This design was run with modified .lib files in place of the original ASAP7 PDK's. Gate delays, capacitances and power were changed (see the excerpt below), so these are not the results of the original ASAP7. The PDK's .lef, .gds and wire RC files are unchanged.

[config.mk]
export PLATFORM = asap7
export DESIGN_NAME = sdcard_blkread
export DESIGN_NICKNAME = d
export VERILOG_FILES = /design/src/rtl/sdcard_blkread.sv
export SDC_FILE = /design/constraint.sdc
export NUM_CORES = 1
export LEC_CHECK = 0
export BUFFER_PORTS_ARGS = -buffer_cell BUFx2_ASAP7_75t_R
export CAP_MARGIN = 40
export CORE_MARGIN = 1
export CORE_UTILIZATION = 35
export CORNER = TC
export CTS_CLUSTER_SIZE = 10
export DETAILED_ROUTE_END_ITERATION = 12
export PLACE_DENSITY = 0.66
export SYNTH_ARGS = -nofsm -noshare
export SYNTH_HDL_FRONTEND = slang
export SYNTH_SLANG_ARGS = --single-unit
export TC_NLDM_LIB_FILES = /design/modified/asap7sc7p5t_AO_RVT_TT_nldm_211120.lib /design/modified/asap7sc7p5t_INVBUF_RVT_TT_nldm_220122.lib /design/modified/asap7sc7p5t_OA_RVT_TT_nldm_211120.lib /design/modified/asap7sc7p5t_SIMPLE_RVT_TT_nldm_211120.lib /design/modified/asap7sc7p5t_SEQ_RVT_TT_nldm_220123.lib
export TNS_END_PERCENT = 20
[constraint.sdc]
# times in ps, capacitances in fF
create_clock -name clk -period 590 [get_ports clk]
set_input_delay 0 -clock clk [delete_from_list [all_inputs] [get_ports clk]]
set_output_delay 0 -clock clk [all_outputs]
set_load 5 [all_outputs]
[src/rtl/sdcard_blkread.sv]
// Block-read sequencer that masters the SD SPI engine register port: it polls for the
// data start token, streams one block into a byte buffer and checks the CRC16 residue.
module sdcard_blkread #(
   parameter int BLOCK_BYTES   = 512,
   parameter int TOKEN_TIMEOUT = 255
) (
   input  logic        clk,
   input  logic        reset_n,
   input  logic        start,
   input  logic        abort,
   output logic        busy,
   output logic        done,
   output logic [0:1]  status,
   output logic        buf_we,
   output logic [0:9]  buf_adr,
   output logic [0:7]  buf_d,
   output logic [0:3]  sd_adr,
   output logic        sd_cs,
   output logic [0:3]  sd_sel,
   output logic        sd_we,
   output logic [0:31] sd_d,
   input  logic [0:31] sd_q
);
   typedef enum logic [3:0] {
      S_IDLE  = 4'd0,
      S_TCLR  = 4'd1,
      S_TXFER = 4'd2,
      S_TPOLL = 4'd3,
      S_DCLR  = 4'd4,
      S_DXFER = 4'd5,
      S_DPOLL = 4'd6,
      S_CXFER = 4'd7,
      S_CPOLL = 4'd8,
      S_CCHK  = 4'd9,
      S_FIN   = 4'd10
   } state_t;

   localparam logic [9:0]  LAST_IDX = 10'(BLOCK_BYTES - 1);
   localparam logic [16:0] TMO_LIM  = 17'(TOKEN_TIMEOUT);
   // Card CS kept asserted, engine busy set, MOSI = 0xFF, divider lane untouched.
   localparam logic [0:31] XFER_D   = 32'h0000_11FF;
   localparam logic [0:1]  ST_OK    = 2'b00;
   localparam logic [0:1]  ST_CRC   = 2'b01;
   localparam logic [0:1]  ST_TMO   = 2'b10;
   localparam logic [0:1]  ST_BAD   = 2'b11;

   state_t      r_state;
   state_t      w_next;
   logic [9:0]  r_idx;
   logic [15:0] r_cnt;
   logic        r_c;
   logic [0:1]  r_status;
   logic [0:1]  w_fin_st;
   logic        w_rdy;
   logic [7:0]  w_byte;
   logic [15:0] w_crc;
   logic        w_unused;

   assign w_rdy    = ~sd_q[23];
   assign w_byte   = sd_q[24:31];
   assign w_crc    = sd_q[16:31];
   assign w_unused = ^sd_q[0:15];
   assign status   = r_status;

   // State register.
   always_ff @(posedge clk or negedge reset_n) begin
      if (!reset_n) r_state <= S_IDLE;
      else          r_state <= w_next;
   end

   // Next-state and completion-status selection; abort overrides everything.
   always_comb begin
      w_next   = r_state;
      w_fin_st = r_status;
      if (abort) begin
         w_next = S_IDLE;
      end else begin
         case (r_state)
            S_IDLE:  if (start) w_next = S_TCLR; else w_next = S_IDLE;
            S_TCLR:  w_next = S_TXFER;
            S_TXFER: w_next = S_TPOLL;
            S_TPOLL: begin
               if (!w_rdy) begin
                  w_next = S_TPOLL;
               end else if (w_byte == 8'hFE) begin
                  w_next = S_DCLR;
               end else if (w_byte == 8'hFF) begin
                  if (({1'b0, r_cnt} + 17'd1) < TMO_LIM) begin
                     w_next = S_TXFER;
                  end else begin
                     w_next   = S_FIN;
                     w_fin_st = ST_TMO;
                  end
               end else begin
                  w_next   = S_FIN;
                  w_fin_st = ST_BAD;
               end
            end
            S_DCLR:  w_next = S_DXFER;
            S_DXFER: w_next = S_DPOLL;
            S_DPOLL: begin
               if (!w_rdy)                 w_next = S_DPOLL;
               else if (r_idx == LAST_IDX) w_next = S_CXFER;
               else                        w_next = S_DXFER;
            end
            S_CXFER: w_next = S_CPOLL;
            S_CPOLL: begin
               if (!w_rdy)   w_next = S_CPOLL;
               else if (r_c) w_next = S_CCHK;
               else          w_next = S_CXFER;
            end
            S_CCHK: begin
               w_next = S_FIN;
               if (w_crc == 16'h0000) w_fin_st = ST_OK;
               else                   w_fin_st = ST_CRC;
            end
            S_FIN:   w_next = S_IDLE;
            default: w_next = S_IDLE;
         endcase
      end
   end

   // Byte index, token poll counter, CRC byte flag and latched status.
   always_ff @(posedge clk or negedge reset_n) begin
      if (!reset_n) begin
         r_idx    <= 10'd0;
         r_cnt    <= 16'd0;
         r_c      <= 1'b0;
         r_status <= ST_OK;
      end else begin
         if (r_state == S_IDLE && w_next == S_TCLR) begin
            r_idx <= 10'd0;
            r_cnt <= 16'd0;
         end else if (r_state == S_TPOLL && w_next == S_TXFER) begin
            r_cnt <= r_cnt + 16'd1;
         end else if (r_state == S_DCLR) begin
            r_idx <= 10'd0;
         end else if (r_state == S_DPOLL && w_next == S_DXFER) begin
            r_idx <= r_idx + 10'd1;
         end
         if (r_state == S_DPOLL && w_next == S_CXFER)      r_c <= 1'b0;
         else if (r_state == S_CPOLL && w_next == S_CXFER) r_c <= 1'b1;
         if (w_next == S_FIN) r_status <= w_fin_st;
      end
   end

   // Engine register accesses, buffer strobe and handshake outputs per state.
   always_comb begin
      sd_cs   = 1'b0;
      sd_we   = 1'b0;
      sd_adr  = 4'd0;
      sd_sel  = 4'b0000;
      sd_d    = 32'h0000_0000;
      buf_we  = 1'b0;
      buf_adr = 10'd0;
      buf_d   = 8'h00;
      done    = 1'b0;
      busy    = (r_state != S_IDLE) && (r_state != S_FIN);
      case (r_state)
         S_TCLR, S_DCLR: begin
            sd_cs  = 1'b1;
            sd_we  = 1'b1;
            sd_adr = 4'd1;
            sd_sel = 4'b0011;
         end
         S_TXFER, S_DXFER, S_CXFER: begin
            sd_cs  = 1'b1;
            sd_we  = 1'b1;
            sd_sel = 4'b0011;
            sd_d   = XFER_D;
         end
         S_TPOLL, S_CPOLL: sd_cs = 1'b1;
         S_DPOLL: begin
            sd_cs   = 1'b1;
            buf_adr = r_idx;
            buf_d   = w_byte;
            if (w_rdy && !abort) buf_we = 1'b1;
            else                 buf_we = 1'b0;
         end
         S_CCHK: begin
            sd_cs  = 1'b1;
            sd_adr = 4'd1;
         end
         S_FIN:   done = 1'b1;
         default: done = 1'b0;
      endcase
   end
endmodule
[asap7_excerpts/config.mk]
# From asap7/config.mk (excerpt)
# A value set with ?= is a default, which the design's own settings replace.
export DONT_USE_CELLS          = *x1p*_ASAP7* *xp*_ASAP7*
export DONT_USE_CELLS          += SDF* ICG*
export IO_PLACER_H             ?= M4
export IO_PLACER_V             ?= M5
export PLACE_DENSITY ?= 0.60
export MIN_ROUTING_LAYER       ?= M2
export MIN_CLK_ROUTING_LAYER   ?= M4
export MAX_ROUTING_LAYER       ?= M7
[asap7_excerpts/tech.lef]
# From asap7/lef/asap7_tech_1x_201209.lef (excerpt)
LAYER M1
  TYPE ROUTING ;
  DIRECTION VERTICAL ;
  PITCH 0.036 ;
  WIDTH 0.018 ;
END M1
LAYER M2
  TYPE ROUTING ;
  DIRECTION HORIZONTAL ;
  WIDTH 0.018 ;
  PITCH 0.045 0.036 ;
END M2
LAYER M3
  TYPE ROUTING ;
  DIRECTION VERTICAL ;
  PITCH 0.036 ;
  WIDTH 0.018 ;
END M3
LAYER M4
  TYPE ROUTING ;
  DIRECTION HORIZONTAL ;
  PITCH 0.048 ;
  WIDTH 0.024 ;
END M4
LAYER M5
  TYPE ROUTING ;
  DIRECTION VERTICAL ;
  PITCH 0.048 ;
  WIDTH 0.024 ;
END M5
LAYER M6
  TYPE ROUTING ;
  DIRECTION HORIZONTAL ;
  PITCH 0.064 ;
  WIDTH 0.032 ;
END M6
LAYER M7
  TYPE ROUTING ;
  DIRECTION VERTICAL ;
  PITCH 0.064 ;
  WIDTH 0.032 ;
  TYPE ROUTING ;
  DIRECTION VERTICAL ;
END M7
# From asap7/lef/asap7sc7p5t_28_R_1x_220121a.lef (excerpt)
SITE asap7sc7p5t
  CLASS CORE ;
  SIZE 0.054 BY 0.270 ;
END asap7sc7p5t
[asap7_excerpts/setRC.tcl]
# From asap7/setRC.tcl (excerpt)
# Resistance in kohm and capacitance in fF, per um of wire. Final timing uses extracted values instead.
set_layer_rc -layer M2 -resistance 4.62311E-02 -capacitance 1.84542E-01
set_layer_rc -layer M3 -resistance 3.63251E-02 -capacitance 1.53955E-01
set_layer_rc -layer M4 -resistance 2.03083E-02 -capacitance 1.89434E-01
set_layer_rc -layer M5 -resistance 1.93005E-02 -capacitance 1.71593E-01
set_layer_rc -layer M6 -resistance 1.18619E-02 -capacitance 1.76146E-01
set_layer_rc -layer M7 -resistance 1.25311E-02 -capacitance 1.47030E-01
set_wire_rc -signal -resistance 3.23151E-02 -capacitance 1.73323E-01
set_wire_rc -clock -resistance 5.13971E-02 -capacitance 1.44549E-01
[asap7_excerpts/modified/cells.lib]
/* modified .lib (not the original values) */
/* Excerpt of the modified library that the flow read. It holds, for a selection of cell families,
   the type with the most total area after synthesis (run 1). Some cells of the worst setup path
   after synthesis (run 1) are included. Some of that path's arcs have their delay table, with only
   the index points near the path's slews and loads. Further tables are examples, with their first
   few index points only. All files have the units and conditions of the first. Other cells,
   attributes and tables are omitted. */
/* /design/modified/asap7sc7p5t_AO_RVT_TT_nldm_211120.lib (modified) */
library (asap7sc7p5t_AO_RVT_TT_nldm_211120) {
  delay_model : table_lookup;
  capacitive_load_unit (1,ff);
  leakage_power_unit : "1pW";
  time_unit : "1ps";
  voltage_unit : "1V";
  nom_voltage : 0.7;
  lu_table_template (delay_template_7x7_x1) {
    variable_1 : input_net_transition;
    variable_2 : total_output_net_capacitance;
  }
  cell (AO21x1_ASAP7_75t_R) {
    area : 0.08748;
    leakage_power () {
      value : 177.146;
    }
    pin (Y) {
      direction : output;
      function : "(A1 * A2) + (B)";
      max_capacitance : 46.08;
    }
    pin (A1) {
      direction : input;
      capacitance : 0.594947;
    }
    pin (A2) {
      direction : input;
      capacitance : 0.609921;
    }
    pin (B) {
      direction : input;
      capacitance : 0.610689;
    }
  }
  cell (AO21x2_ASAP7_75t_R) {
    area : 0.10206;
    pin (Y) {
      direction : output;
      function : "(A1 * A2) + (B)";
      max_capacitance : 92.16;
      timing () {
        related_pin : "A2";
        timing_sense : positive_unate;
        timing_type : combinational;
        cell_fall (delay_template_7x7_x1) {
          index_1 ("5, 10, 20");
          index_2 ("1.44, 2.88, 5.76");
          values ( \
            "24.2415, 27.7919, 33.6739", \
            "25.705, 29.2806, 35.2042", \
            "28.8427, 32.4056, 38.295" \
          );
        }
      }
    }
    pin (A1) {
      direction : input;
      capacitance : 0.595283;
    }
    pin (A2) {
      direction : input;
      capacitance : 0.611826;
    }
    pin (B) {
      direction : input;
      capacitance : 0.612517;
    }
  }
  cell (AOI21x1_ASAP7_75t_R) {
    area : 0.11664;
    pin (Y) {
      direction : output;
      function : "(!A1 * !B) + (!A2 * !B)";
      max_capacitance : 23.04;
      timing () {
        related_pin : "A1";
        timing_sense : negative_unate;
        timing_type : combinational;
        cell_rise (delay_template_7x7_x1) {
          index_1 ("10, 20");
          index_2 ("2.88, 5.76");
          values ( \
            "20.3244, 31.9322", \
            "22.9251, 34.6441" \
          );
        }
      }
    }
    pin (A1) {
      direction : input;
      capacitance : 1.1904;
    }
    pin (A2) {
      direction : input;
      capacitance : 1.03072;
    }
    pin (B) {
      direction : input;
      capacitance : 1.21378;
    }
  }
}
/* /design/modified/asap7sc7p5t_INVBUF_RVT_TT_nldm_220122.lib (modified) */
library (asap7sc7p5t_INVBUF_RVT_TT_nldm_211120) {
  lu_table_template (delay_template_7x7_x1) {
    variable_1 : input_net_transition;
    variable_2 : total_output_net_capacitance;
  }
  power_lut_template (power_template_7x7_x1) {
    variable_1 : input_transition_time;
    variable_2 : total_output_net_capacitance;
  }
  cell (BUFx2_ASAP7_75t_R) {
    area : 0.0729;
    leakage_power () {
      value : 175.99;
    }
    pin (Y) {
      direction : output;
      function : "A";
      max_capacitance : 92.16;
      internal_power () {
        related_pin : "A";
        rise_power (power_template_7x7_x1) {
          index_1 ("5, 10, 20");
          index_2 ("1.44, 2.88, 5.76");
          values ( \
            "0.285021, 0.298651, 0.310959", \
            "0.279043, 0.291541, 0.30548", \
            "0.2666, 0.274579, 0.283528" \
          );
        }
      }
    }
    pin (A) {
      direction : input;
      capacitance : 0.496879;
    }
  }
  cell (BUFx6f_ASAP7_75t_R) {
    area : 0.1458;
    pin (Y) {
      direction : output;
      function : "A";
      max_capacitance : 184.32;
      timing () {
        related_pin : "A";
        timing_sense : positive_unate;
        timing_type : combinational;
        cell_fall (delay_template_7x7_x1) {
          index_1 ("10, 20");
          index_2 ("5.76, 11.52");
          values ( \
            "21.7305, 25.8369", \
            "25.592, 29.6989" \
          );
        }
      }
    }
    pin (A) {
      direction : input;
      capacitance : 1.11867;
    }
  }
  cell (INVx1_ASAP7_75t_R) {
    area : 0.04374;
    leakage_power () {
      value : 96.1785;
    }
    pin (Y) {
      direction : output;
      function : "!A";
      max_capacitance : 46.08;
      timing () {
        related_pin : "A";
        timing_sense : negative_unate;
        timing_type : combinational;
        cell_rise (delay_template_7x7_x1) {
          index_1 ("5, 10, 20");
          index_2 ("0.72, 1.44, 2.88");
          values ( \
            "9.25558, 13.1873, 20.8712", \
            "11.6571, 15.5653, 23.1993", \
            "15.5349, 20.4599, 28.3606" \
          );
        }
      }
    }
    pin (A) {
      direction : input;
      capacitance : 0.464946;
    }
  }
}
/* /design/modified/asap7sc7p5t_OA_RVT_TT_nldm_211120.lib (modified) */
library (asap7sc7p5t_OA_RVT_TT_nldm_211120) {
  lu_table_template (delay_template_7x7_x1) {
    variable_1 : input_net_transition;
    variable_2 : total_output_net_capacitance;
  }
  cell (OA21x2_ASAP7_75t_R) {
    area : 0.10206;
    pin (Y) {
      direction : output;
      function : "(A1 * B) + (A2 * B)";
      max_capacitance : 92.16;
      timing () {
        related_pin : "A1";
        timing_sense : positive_unate;
        timing_type : combinational;
        cell_fall (delay_template_7x7_x1) {
          index_1 ("20, 40");
          index_2 ("1.44, 2.88");
          values ( \
            "28.1932, 31.7354", \
            "32.8836, 36.4503" \
          );
        }
      }
    }
    pin (A1) {
      direction : input;
      capacitance : 0.54359;
    }
    pin (A2) {
      direction : input;
      capacitance : 0.573193;
    }
    pin (B) {
      direction : input;
      capacitance : 0.561201;
    }
  }
  cell (OAI21x1_ASAP7_75t_R) {
    area : 0.11664;
    leakage_power () {
      value : 284.373;
    }
    pin (Y) {
      direction : output;
      function : "(!A1 * !A2) + (!B)";
      max_capacitance : 46.08;
    }
    pin (A1) {
      direction : input;
      capacitance : 1.09015;
    }
    pin (A2) {
      direction : input;
      capacitance : 0.933447;
    }
    pin (B) {
      direction : input;
      capacitance : 1.22568;
    }
  }
}
/* /design/modified/asap7sc7p5t_SIMPLE_RVT_TT_nldm_211120.lib (modified) */
library (asap7sc7p5t_SIMPLE_RVT_TT_nldm_211120) {
  lu_table_template (delay_template_7x7_x1) {
    variable_1 : input_net_transition;
    variable_2 : total_output_net_capacitance;
  }
  power_lut_template (power_template_7x7_x1) {
    variable_1 : input_transition_time;
    variable_2 : total_output_net_capacitance;
  }
  cell (AND3x1_ASAP7_75t_R) {
    area : 0.08748;
    leakage_power () {
      value : 188.421;
    }
    pin (Y) {
      direction : output;
      function : "(A * B * C)";
      max_capacitance : 46.08;
    }
    pin (A) {
      direction : input;
      capacitance : 0.660526;
    }
    pin (B) {
      direction : input;
      capacitance : 0.619377;
    }
    pin (C) {
      direction : input;
      capacitance : 0.618565;
    }
  }
  cell (AND4x1_ASAP7_75t_R) {
    area : 0.10206;
    pin (Y) {
      direction : output;
      function : "(A * B * C * D)";
      max_capacitance : 46.08;
      timing () {
        related_pin : "D";
        timing_sense : positive_unate;
        timing_type : combinational;
        cell_fall (delay_template_7x7_x1) {
          index_1 ("5, 10, 20");
          index_2 ("0.72, 1.44, 2.88");
          values ( \
            "19.16, 22.4688, 28.4396", \
            "21.2951, 24.6108, 30.575", \
            "25.7027, 28.9631, 34.9354" \
          );
        }
      }
    }
    pin (A) {
      direction : input;
      capacitance : 0.665974;
    }
    pin (B) {
      direction : input;
      capacitance : 0.618824;
    }
    pin (C) {
      direction : input;
      capacitance : 0.61522;
    }
    pin (D) {
      direction : input;
      capacitance : 0.635912;
    }
  }
  cell (NAND2x1_ASAP7_75t_R) {
    area : 0.08748;
    leakage_power () {
      value : 203.455;
    }
    pin (Y) {
      direction : output;
      function : "(!A) + (!B)";
      max_capacitance : 46.08;
      timing () {
        related_pin : "A";
        timing_sense : negative_unate;
        timing_type : combinational;
        cell_rise (delay_template_7x7_x1) {
          index_1 ("5, 10");
          index_2 ("0.72, 1.44");
          values ( \
            "12.7638, 16.4098", \
            "14.8738, 18.6394" \
          );
        }
      }
    }
    pin (A) {
      direction : input;
      capacitance : 0.792146;
    }
    pin (B) {
      direction : input;
      capacitance : 0.792265;
    }
  }
  cell (NOR2x1_ASAP7_75t_R) {
    area : 0.08748;
    leakage_power () {
      value : 123.915;
    }
    pin (Y) {
      direction : output;
      function : "(!A * !B)";
      max_capacitance : 46.08;
      timing () {
        related_pin : "A";
        timing_sense : negative_unate;
        timing_type : combinational;
        cell_rise (delay_template_7x7_x1) {
          index_1 ("5, 10, 20");
          index_2 ("0.72, 1.44, 2.88");
          values ( \
            "11.2054, 14.5927, 21.2658", \
            "13.0207, 16.4348, 23.1426", \
            "15.903, 19.702, 26.4458" \
          );
        }
      }
      internal_power () {
        related_pin : "B";
        rise_power (power_template_7x7_x1) {
          index_1 ("5, 10");
          index_2 ("0.72, 1.44, 2.88");
          values ( \
            "0.28054, 0.286038, 0.289988", \
            "0.271645, 0.280105, 0.282452" \
          );
        }
      }
    }
    pin (A) {
      direction : input;
      capacitance : 1.04141;
    }
    pin (B) {
      direction : input;
      capacitance : 1.05787;
    }
  }
  cell (OR3x1_ASAP7_75t_R) {
    area : 0.08748;
    leakage_power () {
      value : 152.131;
    }
    pin (Y) {
      direction : output;
      function : "(A) + (B) + (C)";
      max_capacitance : 46.08;
    }
    pin (A) {
      direction : input;
      capacitance : 0.644745;
    }
    pin (B) {
      direction : input;
      capacitance : 0.602838;
    }
    pin (C) {
      direction : input;
      capacitance : 0.603149;
    }
  }
  cell (OR5x1_ASAP7_75t_R) {
    area : 0.11664;
    pin (Y) {
      direction : output;
      function : "(A) + (B) + (C) + (D) + (E)";
      max_capacitance : 46.08;
      timing () {
        related_pin : "E";
        timing_sense : positive_unate;
        timing_type : combinational;
        cell_fall (delay_template_7x7_x1) {
          index_1 ("10, 20, 40");
          index_2 ("0.72, 1.44, 2.88, 5.76");
          values ( \
            "58.6279, 64.3243, 73.5045, 88.4496", \
            "61.0026, 66.7055, 75.8782, 90.8209", \
            "65.0732, 70.7934, 79.953, 94.8939" \
          );
        }
      }
    }
    pin (A) {
      direction : input;
      capacitance : 0.56316;
    }
    pin (B) {
      direction : input;
      capacitance : 0.511937;
    }
    pin (C) {
      direction : input;
      capacitance : 0.510127;
    }
    pin (D) {
      direction : input;
      capacitance : 0.510813;
    }
    pin (E) {
      direction : input;
      capacitance : 0.551479;
    }
  }
  cell (TIEHIx1_ASAP7_75t_R) {
    area : 0.04374;
    leakage_power () {
      value : 2.35868;
    }
    pin (H) {
      direction : output;
      function : "1";
    }
  }
  cell (XOR2x2_ASAP7_75t_R) {
    area : 0.16038;
    leakage_power () {
      value : 480.983;
    }
    pin (Y) {
      direction : output;
      function : "(A * !B) + (!A * B)";
      max_capacitance : 92.16;
      timing () {
        related_pin : "A";
        timing_sense : positive_unate;
        timing_type : combinational;
        when : "!B";
        cell_rise (delay_template_7x7_x1) {
          index_1 ("5, 10");
          index_2 ("1.44, 2.88, 5.76");
          values ( \
            "19.7097, 23.0524, 28.7812", \
            "20.7419, 24.0823, 29.811" \
          );
        }
      }
    }
    pin (A) {
      direction : input;
      capacitance : 0.73667;
    }
    pin (B) {
      direction : input;
      capacitance : 0.777625;
    }
  }
}
/* /design/modified/asap7sc7p5t_SEQ_RVT_TT_nldm_220123.lib (modified) */
library (asap7sc7p5t_SEQ_RVT_TT_nldm_220123) {
  lu_table_template (delay_template_7x7) {
    variable_1 : input_net_transition;
    variable_2 : total_output_net_capacitance;
  }
  power_lut_template (passive_power_template_7x1) {
    variable_1 : input_transition_time;
  }
  cell (DFFASRHQNx1_ASAP7_75t_R) {
    area : 0.37908;
    leakage_power () {
      value : 516.513;
    }
    pin (QN) {
      direction : output;
      function : "IQN";
      max_capacitance : 46.08;
      timing () {
        related_pin : "CLK";
        timing_sense : non_unate;
        timing_type : rising_edge;
        cell_fall (delay_template_7x7) {
          index_1 ("5, 10");
          index_2 ("1.44, 2.88, 5.76");
          values ( \
            "58.7143, 67.8883, 81.4518", \
            "60.4565, 69.6349, 83.1982" \
          );
        }
      }
    }
    pin (CLK) {
      direction : input;
      capacitance : 0.41198;
      internal_power () {
        when : "(!D * !RESETN * !SETN * !QN)";
        rise_power (passive_power_template_7x1) {
          index_1 ("5, 10, 20");
          values ( \
            "0.403191, 0.398803, 0.391434" \
          );
        }
      }
    }
    pin (D) {
      direction : input;
      capacitance : 0.499894;
    }
    pin (RESETN) {
      direction : input;
      capacitance : 0.658413;
    }
    pin (SETN) {
      direction : input;
      capacitance : 0.960711;
    }
    ff (IQN,IQNN) {
      clear : "!SETN";
      clocked_on : "CLK";
      next_state : "!D";
      preset : "!RESETN";
    }
  }
}
# results with the modified .lib
# Cells and area after synthesis (run 1), for the excerpt's cell types
[synth_cells_by_type]
columns = ["cell_type", "n", "area_um2"]
rows = [
  ["DFFASRHQNx1", 33, 12.510],
  ["BUFx2", 47, 3.426],
  ["NOR2x1", 32, 2.799],
  ["AND3x1", 24, 2.100],
  ["OR3x1", 17, 1.487],
  ["OAI21x1", 10, 1.166],
  ["AO21x1", 12, 1.050],
  ["INVx1", 19, 0.831],
  ["NAND2x1", 9, 0.787],
  ["OA21x2", 6, 0.612],
  ["OR5x1", 5, 0.583],
  ["XOR2x2", 3, 0.481],
  ["AOI21x1", 4, 0.467],
  ["AND4x1", 3, 0.306],
  ["BUFx6f", 1, 0.146],
  ["AO21x2", 1, 0.102],
  ["TIEHIx1", 1, 0.044],
  ["types not in the excerpt (18)", 56, 5.905],
  ["total", 283, 34.802],
]

# Worst setup path after synthesis (run 1), arc by arc
# Ideal clock, no wire load.
[synth_launch]
path_kind = "register to register"
launch_clock_arrival_ps = 0.0
[synth_path_arcs]
columns = ["cell_type", "arc", "edge_in_out", "input_transition_ps", "output_load_fF", "arc_delay_ps", "t_out_ps"]
rows = [
  ["DFFASRHQNx1", "CLK -> QN", "rise -> fall", 0.0, 3.97, 71.3, 71.3],
  ["OR4x2", "C -> Y", "fall -> fall", 45.5, 4.72, 78.3, 149.5],
  ["OR5x1", "E -> Y", "fall -> fall", 36.8, 1.91, 73.1, 222.6],
  ["OA21x2", "A1 -> Y", "fall -> fall", 31.4, 0.62, 28.9, 251.5],
  ["AND4x1", "D -> Y", "fall -> fall", 9.2, 0.61, 20.4, 271.9],
  ["AO21x2", "A2 -> Y", "fall -> fall", 10.0, 2.23, 27.7, 299.6],
  ["BUFx6f", "A -> Y", "fall -> fall", 14.4, 6.94, 24.3, 323.9],
  ["AOI21x1", "A1 -> Y", "fall -> rise", 13.8, 3.52, 23.9, 347.8],
  ["AO32x1", "B1 -> Y", "rise -> rise", 40.4, 0.50, 32.9, 380.7],
]
[synth_capture]
t_arrival_ps = 380.7
required_ps = 567.5
slack_ps = 186.9

# results with the modified .lib
==> results of run 1 <==
==> layout by cell type (no fill, tap or decap), drive strengths merged, types with 4 or more instances in the layout <==
cell type  instances
OR2                5
OAI21             10
BUF               71
AOI21              4
AND2              15
TIELO             27
AND3              24
OR5                5
TIEHI             33
DFFASRHQN         33
OA21               6
OR3               17
OR4               10
INV               23
NAND2              9
OA211              5
NOR2              33
AO21              13
==> final cells by class <==
cell class	count	area [um^2]
fill	536	55.4
multi-input combinational	175	17.3
sequential	33	12.5
timing repair buffer	65	4.77
tie	60	2.62
tap	72	2.10
inverter	21	0.948
clock buffer	6	0.685
clock inverter	2	0.204
==> metal layers <==
layer,wire [um],up-vias,share of wire
M4,74,29,0.11
M2,289,1403,0.42
M3,310,168,0.45
M6,0,0,0
M5,22,0,0.032
M1,-,1026,-
M7,0,-,0
==> worst max-delay path by stage <==
stage,startpoint,to,slack (ps),cells past startpoint
finish,r_state[2],r_idx[2],107,7
global route,r_state[2],r_idx[3],89,7
detailed placement,r_state[2],r_idx[3],111,7
floorplan,r_cnt[2],r_cnt[3],187,8
global placement,r_state[2],r_idx[6],117,7
CTS,r_state[2],r_idx[3],109,7
==> tightest hold or removal path: stages <==
cell	delay, ps
BUFx2_ASAP7_75t_R	14
BUFx2_ASAP7_75t_R	23
INVx1_ASAP7_75t_R	20
OA21x2_ASAP7_75t_R	27
==> registers in the layout, indices dropped and copies added, names as in the netlist <==
name     cells
status       2
r_cnt       16
r_c          1
r_idx       10
r_state      4
==> logic make-up (layout without fill, tap and decap cells) <==
kind of cell    Yosys count  count (layout)  share of synthesized area
simple gates            125             125                      0.331
other cells               2              60                    0.00251
buf+inv                  73              94                      0.140
xor+xnor                  4               4                     0.0184
flops                    33              33                      0.359
compound gates           46              46                      0.149
==> power groups by stage <==
stage                     logic, mW  clock network, mW  registers (mW)
after detailed placement      0.104                  0           0.114
after CTS                     0.105             0.0602           0.112
final                         0.105             0.0591           0.112
after global routing          0.109             0.0619           0.113
after global placement        0.104                  0           0.114
after floorplan              0.0996                  0           0.110
==> synthesized netlist by cell type, drive strengths merged <==
cell	n
TIELO	1
TIEHI	1
OR4	10
OAI21	10
OR3	17
OR2	5
NOR2	33
AOI211	1
NAND3	1
AO21	13
AND3	24
XNOR2	1
OA33	2
OA22	1
BUF	52
AO32	2
OR5	5
OA21	6
OA211	5
OA31	1
INV	21
OAI22	1
DFFASRHQN	33
AND2	15
NAND2	9
AND5	3
AOI21	4
XOR2	3
AND4	3
==> per-stage QoR <==
stage	hold WS, ps	util	cell area (um^2)	power, mW
final	8.31	0.426	41.2	0.276
after global routing	6.76	0.426	41.2	0.284
after CTS	7.90	0.426	41.2	0.277
after detailed placement	28.1	0.413	39.8	0.219
after global placement	27.8	0.413	39.8	0.218
after floorplan	-21.4	-	37.3	0.209
==> what timing repair did <==
action	CTS	global route
hold buffers	6	0
endpoints found under the setup margin	0	0
gates resized for setup	0	0
hold endpoints to repair	37	0
setup buffers	0	0
==> results.ini, run 1 <==
[power]
p_int_mw=0.185
power.share.switching=0.328
leakage_nw=49.9
net-switching-power_mw=0.0906
power.sequential.fraction=0.405
share_clk_of_total_power=0.214
vdd_drop_max_mv=2.25
power-per-cell-area_nw_per_um2=6700
share_comb_of_total_power=0.381

[setup_path]
max_stage_delay_ps=107
worst-endpoint-required_ps=630
critical_path.endpoint_type=flip-flop
rr_endpoint=r_idx[2]
critical_path.reg2reg.startpoint=r_state[2]
timing.critical_path.max_delay_family=simple AND/OR/NAND/NOR gates
crit_fanout=12
critical_path.most_common_cell=AND3x1_ASAP7_75t_R
cell_by_cell_listing_of_the_critical_path=INVx1 -> OR3x1 -> OR3x1 -> AND3x1 -> AND3x1 -> AOI21x1 -> AND3x1
r2r_slack_ps=107
worst_ep_arrival_time_ps=523
r2r.worst_path.cells=7
critical_path.startpoint_type=flip-flop
critPathBufInv=1
path_class=reg2reg
crit_slowest_cell=DFFASRHQNx1_ASAP7_75t_R

[yosys]
synthesis.area_per_instance_um2=0.123
seq_area_frac_synth=0.359
synthesis.instances=283
synth_largest_type_area_fraction=0.359
ys_seq_elements=33
synth.lib_cells_used.distinct=35
synthTopCellsByArea=DFFASRHQNx1_ASAP7_75t_R, BUFx2_ASAP7_75t_R, NOR2x1_ASAP7_75t_R
yosys_warnings=1
cell_area_synth_um2=34.8
yosys_top_cell_by_area=DFFASRHQNx1_ASAP7_75t_R

[floorplan]
floorplan.initialDensity=0.360
floorplan.die.height_um=12.0
row_count=36
coreArea_um2=96.6
full_die_area_um2=143
floorplan.die.width_um=12.0
floorplan.io_pins=101

[global_route]
grt_use_m3=0.105
grt.m2_usage=0.145
gr_util_m4=0.0202
vias_in_the_first_global_route=2422
grt_first_pass_wirelength_um=1130
maximum_number_of_pins_on_one_net_before_global_route_repair=34
grt.total_usage=0.0587
gr-total-overflow=0
globalRoute.busiestLayer=M2

[routing]
ant_nets=0
routed_wirelength_um=695
route.detailed.vias_per_inst=6.05
detail_route.drc_violations=0
vias=2626
drtIter0Drc=98
detailedRoute.firstPassIterationCount=3
detail_route.wl_per_cell_um=1.60

[status]
outcome=finished clean

[layout]
layout.nets=397
finalNonFillerCells=434
diodes=0
synthToLayoutAreaGrowth_pct=18.3
post_route_cells_drive_above_1_share=0.323

[clocking]
clk_pin_slew_worst_paths_ps=35
cts-htree-levels=2
tritoncts=done
cts_made_buffers=5
clock_path_buffers=2
source_to_sink_clock_delay_at_the_later_pin_of_the_worst_skew_pair_ps=57
clock-root-buffer=BUFx2_ASAP7_75t_R
cts.sink_count=33

[sta]
tightestPinTransition_ps=142
timing.slew.headroom=0.557
max_freq_mhz=2070
timing_max_transition_violations_final=0
layout_worst_path_cycle_share=0.819
post-route-min-period_ps=483
final_critical_path_setup_slack_ps=107
finalSetupViolCount=0
fin_tns_setup_ps=0
grt_setup_unrepaired=no
final.setup_skew_ps=6.34
report.final.hold_viol_count=0

[hold_path]
min_delay_worst_endpoint=r_state[2]
hp-class=in2reg
timing.hold.worst.start=abort
timing.hold.worst_path_depth=4

[job]
timing.max_cap.violations=0

[placement]
hpwl_um=539
placed_cells_incl_taps=420
buffer_ports.inserted=57
globalplace.congestion=0.595
detailedPlace.worstSlack_ps=111

(Power assumes the default switching activity.)
==> inputs of run 2 (changes only) <==
--- a/config.mk
+++ b/config.mk
@@ -12,7 +12,7 @@
 export CORNER = TC
 export CTS_CLUSTER_SIZE = 10
 export DETAILED_ROUTE_END_ITERATION = 12
-export PLACE_DENSITY = 0.66
+export PLACE_DENSITY = 0.68
 export SYNTH_ARGS = -nofsm -noshare
 export SYNTH_HDL_FRONTEND = slang
 export SYNTH_SLANG_ARGS = --single-unit
==> constraint.sdc (replaced) <==
# times in ps, capacitances in fF
create_clock -name clk -period 405 [get_ports clk]
set_input_delay 0 -clock clk [delete_from_list [all_inputs] [get_ports clk]]
set_output_delay 0 -clock clk [all_outputs]
set_load 5 [all_outputs]
# results with the modified .lib
==> results.ini, run 2 (synthesized netlist as in run 1, its figures left out) <==
[layout]
finalCoreUtilization=0.450  ; was 0.426
largestRegisters=r_cnt: 16 flops, r_idx: 10 flops, r_state: 4 flops  ; unchanged
synthToLayoutAreaGrowth_pct=24.8  ; was 18.3%
diodes=0  ; unchanged
fillerInstances=514  ; was 536
largest_register_ffs=16  ; unchanged
largest_register=r_cnt  ; unchanged
layout_commonest_cell=BUFx2_ASAP7_75t_R  ; unchanged
post_route_cells_drive_above_1_share=0.373  ; was 0.323
layout.nets=425  ; was 397
layout_common_cells=BUFx2_ASAP7_75t_R, DFFASRHQNx1_ASAP7_75t_R, TIEHIx1_ASAP7_75t_R  ; unchanged

[routing]
detail_route.wl_per_cell_um=1.57  ; was 1.60 um
route.detailed.vias_per_inst=5.97  ; was 6.05
routed_wirelength_um=725  ; was 695 um
vias=2754  ; was 2626
drtIter0Drc=56  ; was 98
detailedRoute.firstPassIterationCount=3  ; unchanged
detail_route.drc_violations=0  ; unchanged
ant_nets=0  ; unchanged

[sta]
fin_tns_setup_ps=0  ; unchanged
max_freq_mhz=2580  ; was 2070 MHz
finalSetupViolCount=0  ; unchanged
layout_worst_path_cycle_share=0.958  ; was 0.819
tightestPinTransition_ps=143  ; was 142 ps
final.setup_skew_ps=5.00  ; was 6.34 ps
timing_max_transition_violations_final=0  ; unchanged
grt_setup_unrepaired=no  ; unchanged
timing.slew.headroom=0.552  ; was 0.557
post-route-min-period_ps=388  ; was 483 ps
report.final.hold_viol_count=0  ; unchanged

[global_route]
maximum_number_of_pins_on_one_net_before_global_route_repair=34  ; unchanged
gr-total-overflow=0  ; unchanged
vias_in_the_first_global_route=2545  ; was 2422
grt.total_usage=0.0613  ; was 0.0587
grt_first_pass_wirelength_um=1190  ; was 1130 um

[setup_path]
crit_slowest_cell=OR5x1_ASAP7_75t_R  ; was DFFASRHQNx1_ASAP7_75t_R
crit_fanout=12  ; unchanged
worst-endpoint-required_ps=437  ; was 630 ps
cell_by_cell_listing_of_the_critical_path=OR4x2 -> OR5x1 -> OA21x2 -> AND4x1 -> AO21x2 -> AO21x2 -> NOR2x1  ; was INVx1 -> OR3x1 -> OR3x1 -> AND3x1 -> AND3x1 -> AOI21x1 -> AND3x1
critical_path.most_common_cell=AO21x2_ASAP7_75t_R  ; was AND3x1_ASAP7_75t_R
critical_path.startpoint_type=flip-flop  ; unchanged
path_class=reg2reg  ; unchanged
max_stage_delay_ps=72  ; was 107 ps
critPathBufInv=0  ; was 1
critical_path.endpoint_type=flip-flop  ; unchanged
worst_ep_arrival_time_ps=420  ; was 523 ps
timing.critical_path.max_delay_family=simple AND/OR/NAND/NOR gates  ; unchanged

[floorplan]
coreArea_um2=96.6  ; unchanged
floorplan.io_pins=101  ; unchanged
row_count=36  ; unchanged
floorplan.die.height_um=12.0  ; unchanged
floorplan.die.width_um=12.0  ; unchanged
floorplan.initialDensity=0.360  ; unchanged
full_die_area_um2=143  ; unchanged

[hold_path]
hp-class=in2async  ; was in2reg

[power]
leakage_nw=55.8  ; was 49.9 nW
vdd_drop_max_mv=3.36  ; was 2.25 mV
power-per-cell-area_nw_per_um2=9400  ; was 6700 nW/um^2

[clocking]
cts_made_buffers=5  ; unchanged
cts.sink_count=33  ; unchanged
clk_pin_slew_worst_paths_ps=29  ; was 35 ps
tritoncts=done  ; unchanged
cts-htree-levels=2  ; unchanged
clock_path_buffers=2  ; unchanged
clock-root-buffer=BUFx2_ASAP7_75t_R  ; unchanged
source_to_sink_clock_delay_at_the_later_pin_of_the_worst_skew_pair_ps=53  ; was 57 ps

[status]
outcome=finished clean  ; unchanged

[placement]
hpwl_um=577  ; was 539 um
buffer_ports.inserted=57  ; unchanged
globalplace.congestion=0.575  ; was 0.595

[job]
timing.max_cap.violations=0  ; unchanged

-- run 2: worst reg2reg max path, delay by kind of cell, from the launching register on --
| family | cells | stage delay, ps |
|---|---|---|
| AO/OA/AOI/OAI | 3 | 125 |
| flip-flops | 1 | 66 |
| AND/OR/NAND/NOR | 4 | 176 |
-- run 2: final cells by class --
| class | instances | area [um^2] | share of cell area |
|---|---|---|---|
| clock buffer | 6 | 0.539 | 0.0124 |
| clock inverter | 1 | 0.0437 | 0.00101 |
| inverter | 21 | 0.948 | 0.0218 |
| multi-input combinational | 175 | 17.4 | 0.400 |
| sequential | 33 | 12.5 | 0.288 |
| tap | 72 | 2.10 | 0.0484 |
| tie | 60 | 2.62 | 0.0604 |
| timing repair buffer | 93 | 7.29 | 0.168 |
-- run 2: final timing paths --
check | startpoint | end | slack, ps | cells past startpoint
max | r_cnt[3] | r_cnt[10] | 17 | 7
min | reset_n | r_cnt[1] | 1 | 3
max reg2reg | r_cnt[3] | r_cnt[10] | 17 | 7
min reg2reg | status[1] | status[1] | 57 | 1
max in group asynchronous | reset_n | r_idx[0] | 369 | 3
min in group clk | abort | r_state[3] | 20 | 5
-- run 2: repair_timing --
action	in CTS	in global routing
hold endpoints to repair	37	1
setup endpoints to repair	0	10
setup buffers	0	0
resized for setup	0	2
hold buffers	4	1
-- run 2: power breakdown --
group	switching, mW	leakage [nW]	internal [mW]
Combinational	0.0891	46.2	0.106
Sequential	0.0131	8.79	0.138
Clock	0.0270	0.796	0.0348
Total	0.129	55.8	0.279
-- run 2: routing by layer --
metal | GRT usage | vias up | routed length [um]
M4 | 0.0202 | 28 | 68
M3 | 0.116 | 156 | 331
M6 | 0 | 0 | 0
M1 | - | 1081 | -
M2 | 0.148 | 1489 | 305
M7 | 0 | - | 0
M5 | 0.0169 | 0 | 19
-- run 2: metrics by stage --
step                      setup WS [ps]  hold WS, ps  total power, mW  std cells  instance area (um^2)
after global placement             11.4         28.7            0.347        449                  42.4
after detailed placement           7.85         28.8            0.348        449                  42.4
after CTS                          1.71        0.218            0.409        460                  43.3
final                              17.2         1.03            0.408        461                  43.4
after floorplan                    1.86        -21.4            0.305        341                  37.3
after global routing               6.39         3.81            0.420        461                  43.4
==> inputs of run 3 (changes only) <==
==> constraint.sdc (replaced) <==
# times in ps, capacitances in fF
create_clock -name clk -period 405 [get_ports clk]
set_input_delay 60.75 -clock clk [delete_from_list [all_inputs] [get_ports clk]]
set_output_delay 60.75 -clock clk [all_outputs]
set_load 5 [all_outputs]
# results with the modified .lib
==> results.ini, run 3 (synthesized netlist as in run 1, its figures left out) <==
[status]
outcome=finished clean  ; unchanged

[power]
share_comb_of_total_power=0.468  ; was 0.479
net-switching-power_mw=0.133  ; was 0.129 mW
power-per-cell-area_nw_per_um2=9710  ; was 9400 nW/um^2
p_int_mw=0.297  ; was 0.279 mW
power.sequential.fraction=0.350  ; was 0.370
leakage_nw=57.9  ; was 55.8 nW
share_clk_of_total_power=0.182  ; was 0.151
power.share.switching=0.309  ; was 0.317
vdd_drop_max_mv=3.06  ; was 3.36 mV

[sta]
post-route-min-period_ps=393  ; was 388 ps
fin_tns_setup_ps=0  ; unchanged
layout_worst_path_cycle_share=0.971  ; was 0.958
final.setup_skew_ps=4.08  ; was 5.00 ps
timing.slew.headroom=0.550  ; was 0.552
max_freq_mhz=2540  ; was 2580 MHz
timing_max_transition_violations_final=0  ; unchanged
finalSetupViolCount=0  ; unchanged
tightestPinTransition_ps=144  ; was 143 ps
report.final.hold_viol_count=0  ; unchanged
grt_setup_unrepaired=no  ; unchanged

[clocking]
cts_made_buffers=5  ; unchanged
clk_pin_slew_worst_paths_ps=31  ; was 29 ps
postCtsHoldBufs=0  ; was 4
clock_path_buffers=2  ; unchanged
source_to_sink_clock_delay_at_the_later_pin_of_the_worst_skew_pair_ps=54  ; was 53 ps
cts.sink_count=33  ; unchanged
clock-root-buffer=BUFx2_ASAP7_75t_R  ; unchanged
tritoncts=done  ; unchanged
cts-htree-levels=2  ; unchanged

[placement]
placed_area_um2=43.2  ; was 42.4 um^2
placed_cells_incl_taps=457  ; was 449
hpwl_um=588  ; was 577 um
buffer_ports.inserted=57  ; unchanged
globalplace.congestion=0.594  ; was 0.575

[floorplan]
floorplan.initialDensity=0.360  ; unchanged
full_die_area_um2=143  ; unchanged
row_count=36  ; unchanged
floorplan.io_pins=101  ; unchanged
coreArea_um2=96.6  ; unchanged
floorplan.die.height_um=12.0  ; unchanged
floorplan.die.width_um=12.0  ; unchanged

[job]
timing.max_cap.violations=0  ; unchanged

[global_route]
grt_first_pass_wirelength_um=1200  ; was 1190 um
grt_use_m3=0.113  ; was 0.116
maximum_number_of_pins_on_one_net_before_global_route_repair=34  ; unchanged
grt.m2_usage=0.156  ; was 0.148
grt.total_usage=0.0618  ; was 0.0613
vias_in_the_first_global_route=2571  ; was 2545
gr_util_m4=0.0153  ; was 0.0202
gr-total-overflow=0  ; unchanged
globalRoute.busiestLayer=M2  ; unchanged

[setup_path]
worst_ep_arrival_time_ps=429  ; was 420 ps
critical_path.endpoint_type=flip-flop  ; unchanged
critical_path.startpoint_type=flip-flop  ; unchanged
crit_fanout=12  ; unchanged
worst-path-stages=8  ; was 7
critical_path.reg2reg.startpoint=r_cnt[3]  ; unchanged
rr_endpoint=r_cnt[13]  ; was r_cnt[10]
crit_end=r_cnt[13]  ; was r_cnt[10]
setup.worst_path.start=r_cnt[3]  ; unchanged
r2r.worst_path.cells=8  ; was 7
crit_slowest_cell=OR5x1_ASAP7_75t_R  ; unchanged
max_stage_delay_ps=73  ; was 72 ps
cell_by_cell_listing_of_the_critical_path=OR4x2 -> OR5x1 -> OA21x2 -> AND4x1 -> AO21x2 -> AO21x1 -> BUFx6f -> NOR2x1  ; was OR4x2 -> OR5x1 -> OA21x2 -> AND4x1 -> AO21x2 -> AO21x2 -> NOR2x1
r2r_slack_ps=12  ; was 17 ps
worst-endpoint-required_ps=441  ; was 437 ps
critPathBufInv=1  ; was 0
timing.critical_path.max_delay_family=simple AND/OR/NAND/NOR gates  ; unchanged
path_class=reg2reg  ; unchanged

[layout]
largest_register=r_cnt  ; unchanged
largestRegisters=r_cnt: 16 flops, r_idx: 10 flops, r_state: 4 flops  ; unchanged
largest_register_ffs=16  ; unchanged
diodes=0  ; unchanged
layout_commonest_cell=BUFx2_ASAP7_75t_R  ; unchanged
post_route_cells_drive_above_1_share=0.382  ; was 0.373
layout.nets=428  ; was 425
fin_area_um2=44.2  ; was 43.4 um^2
synthToLayoutAreaGrowth_pct=27.0  ; was 24.8%
multi_input_area_um2=17.5  ; was 17.4 um^2
fillerInstances=552  ; was 514
sequential_cell_area_um2=12.5  ; unchanged
finalNonFillerCells=465  ; was 461
layout_common_cells=BUFx2_ASAP7_75t_R, BUFx3_ASAP7_75t_R, DFFASRHQNx1_ASAP7_75t_R, TIEHIx1_ASAP7_75t_R, NOR2x1_ASAP7_75t_R  ; was BUFx2_ASAP7_75t_R, DFFASRHQNx1_ASAP7_75t_R, TIEHIx1_ASAP7_75t_R

[hold_path]
hp-class=in2reg  ; was in2async
timing.hold.worst.start=abort

[routing]
detail_route.wl_per_cell_um=1.58  ; was 1.57 um
detail_route.drc_violations=0  ; unchanged
ant_nets=0  ; unchanged
routed_wirelength_um=737  ; was 725 um
detailedRoute.firstPassIterationCount=4  ; was 3
route.detailed.vias_per_inst=6.00  ; was 5.97
drtIter0Drc=45  ; was 56
vias=2790  ; was 2754

run 3: cell types whose count changed in the layout (fill, tap and decap cells not counted), sizes merged:
cell  previous run  this run
BUF             99       103
run 3: power groups by stage:
stage | combinational, mW | sequential (mW) | clock, mW
6_report | 0.201 | 0.150 | 0.0780
5_1_grt | 0.207 | 0.151 | 0.0822
4_1_cts | 0.200 | 0.150 | 0.0789
3_5_place_dp | 0.199 | 0.154 | 0
3_3_place_gp | 0.198 | 0.154 | 0
2_1_floorplan | 0.145 | 0.160 | 0
run 3: timing repair:
item,CTS,global route
setup buffers,0,0
setup endpoints to repair,4,4
pin swaps,0,1
gates resized for setup,1,6
run 3: routing by layer:
| layer | part of all wire | vias to the layer above | routed length [um] |
|---|---|---|---|
| M1 | - | 1088 | - |
| M2 | 0.43 | 1501 | 316 |
| M3 | 0.46 | 173 | 338 |
| M4 | 0.080 | 28 | 59 |
| M5 | 0.030 | 0 | 22 |
| M6 | 0 | 0 | 0 |
| M7 | 0 | - | 0 |
run 3: per-stage QoR:
step / utilization / hold WS (ps) / total power [mW] / setup slack, ps
2_1_floorplan: - / 39.4 / 0.305 / 1.86
3_3_place_gp: 0.447 / 56.7 / 0.351 / 1.22
3_5_place_dp: 0.447 / 56.6 / 0.353 / 1.26
4_1_cts: 0.456 / 24.9 / 0.428 / -0.200
5_1_grt: 0.458 / 22.8 / 0.441 / 0.412
6_report: 0.458 / 26.4 / 0.429 / 11.6
run 3: cell type report:
class | count | area share
Clock buffer | 7 | 0.0162
Clock inverter | 1 | 0.00165
Inverter | 21 | 0.0218
Multi-Input combinational cell | 175 | 0.395
Sequential cell | 33 | 0.283
Tap cell | 72 | 0.0475
Tie cell | 60 | 0.0594
Timing Repair Buffer | 96 | 0.176
run 3: how the worst min path moves through the flow:
stage,end,depth (start not counted)
finish,r_state[3],2
floorplan,r_c,0
global placement,status[1],1
detailed placement,status[1],1
global route,r_state[3],2
CTS,r_state[3],2
run 3: worst reg2reg max path, stage delays in order, from the launching register on:
cell                     delay, ps
DFFASRHQNx1_ASAP7_75t_R         68
OR4x2_ASAP7_75t_R               65
OR5x1_ASAP7_75t_R               73
OA21x2_ASAP7_75t_R              30
AND4x1_ASAP7_75t_R              21
AO21x2_ASAP7_75t_R              42
AO21x1_ASAP7_75t_R              34
BUFx6f_ASAP7_75t_R              26
NOR2x1_ASAP7_75t_R              15
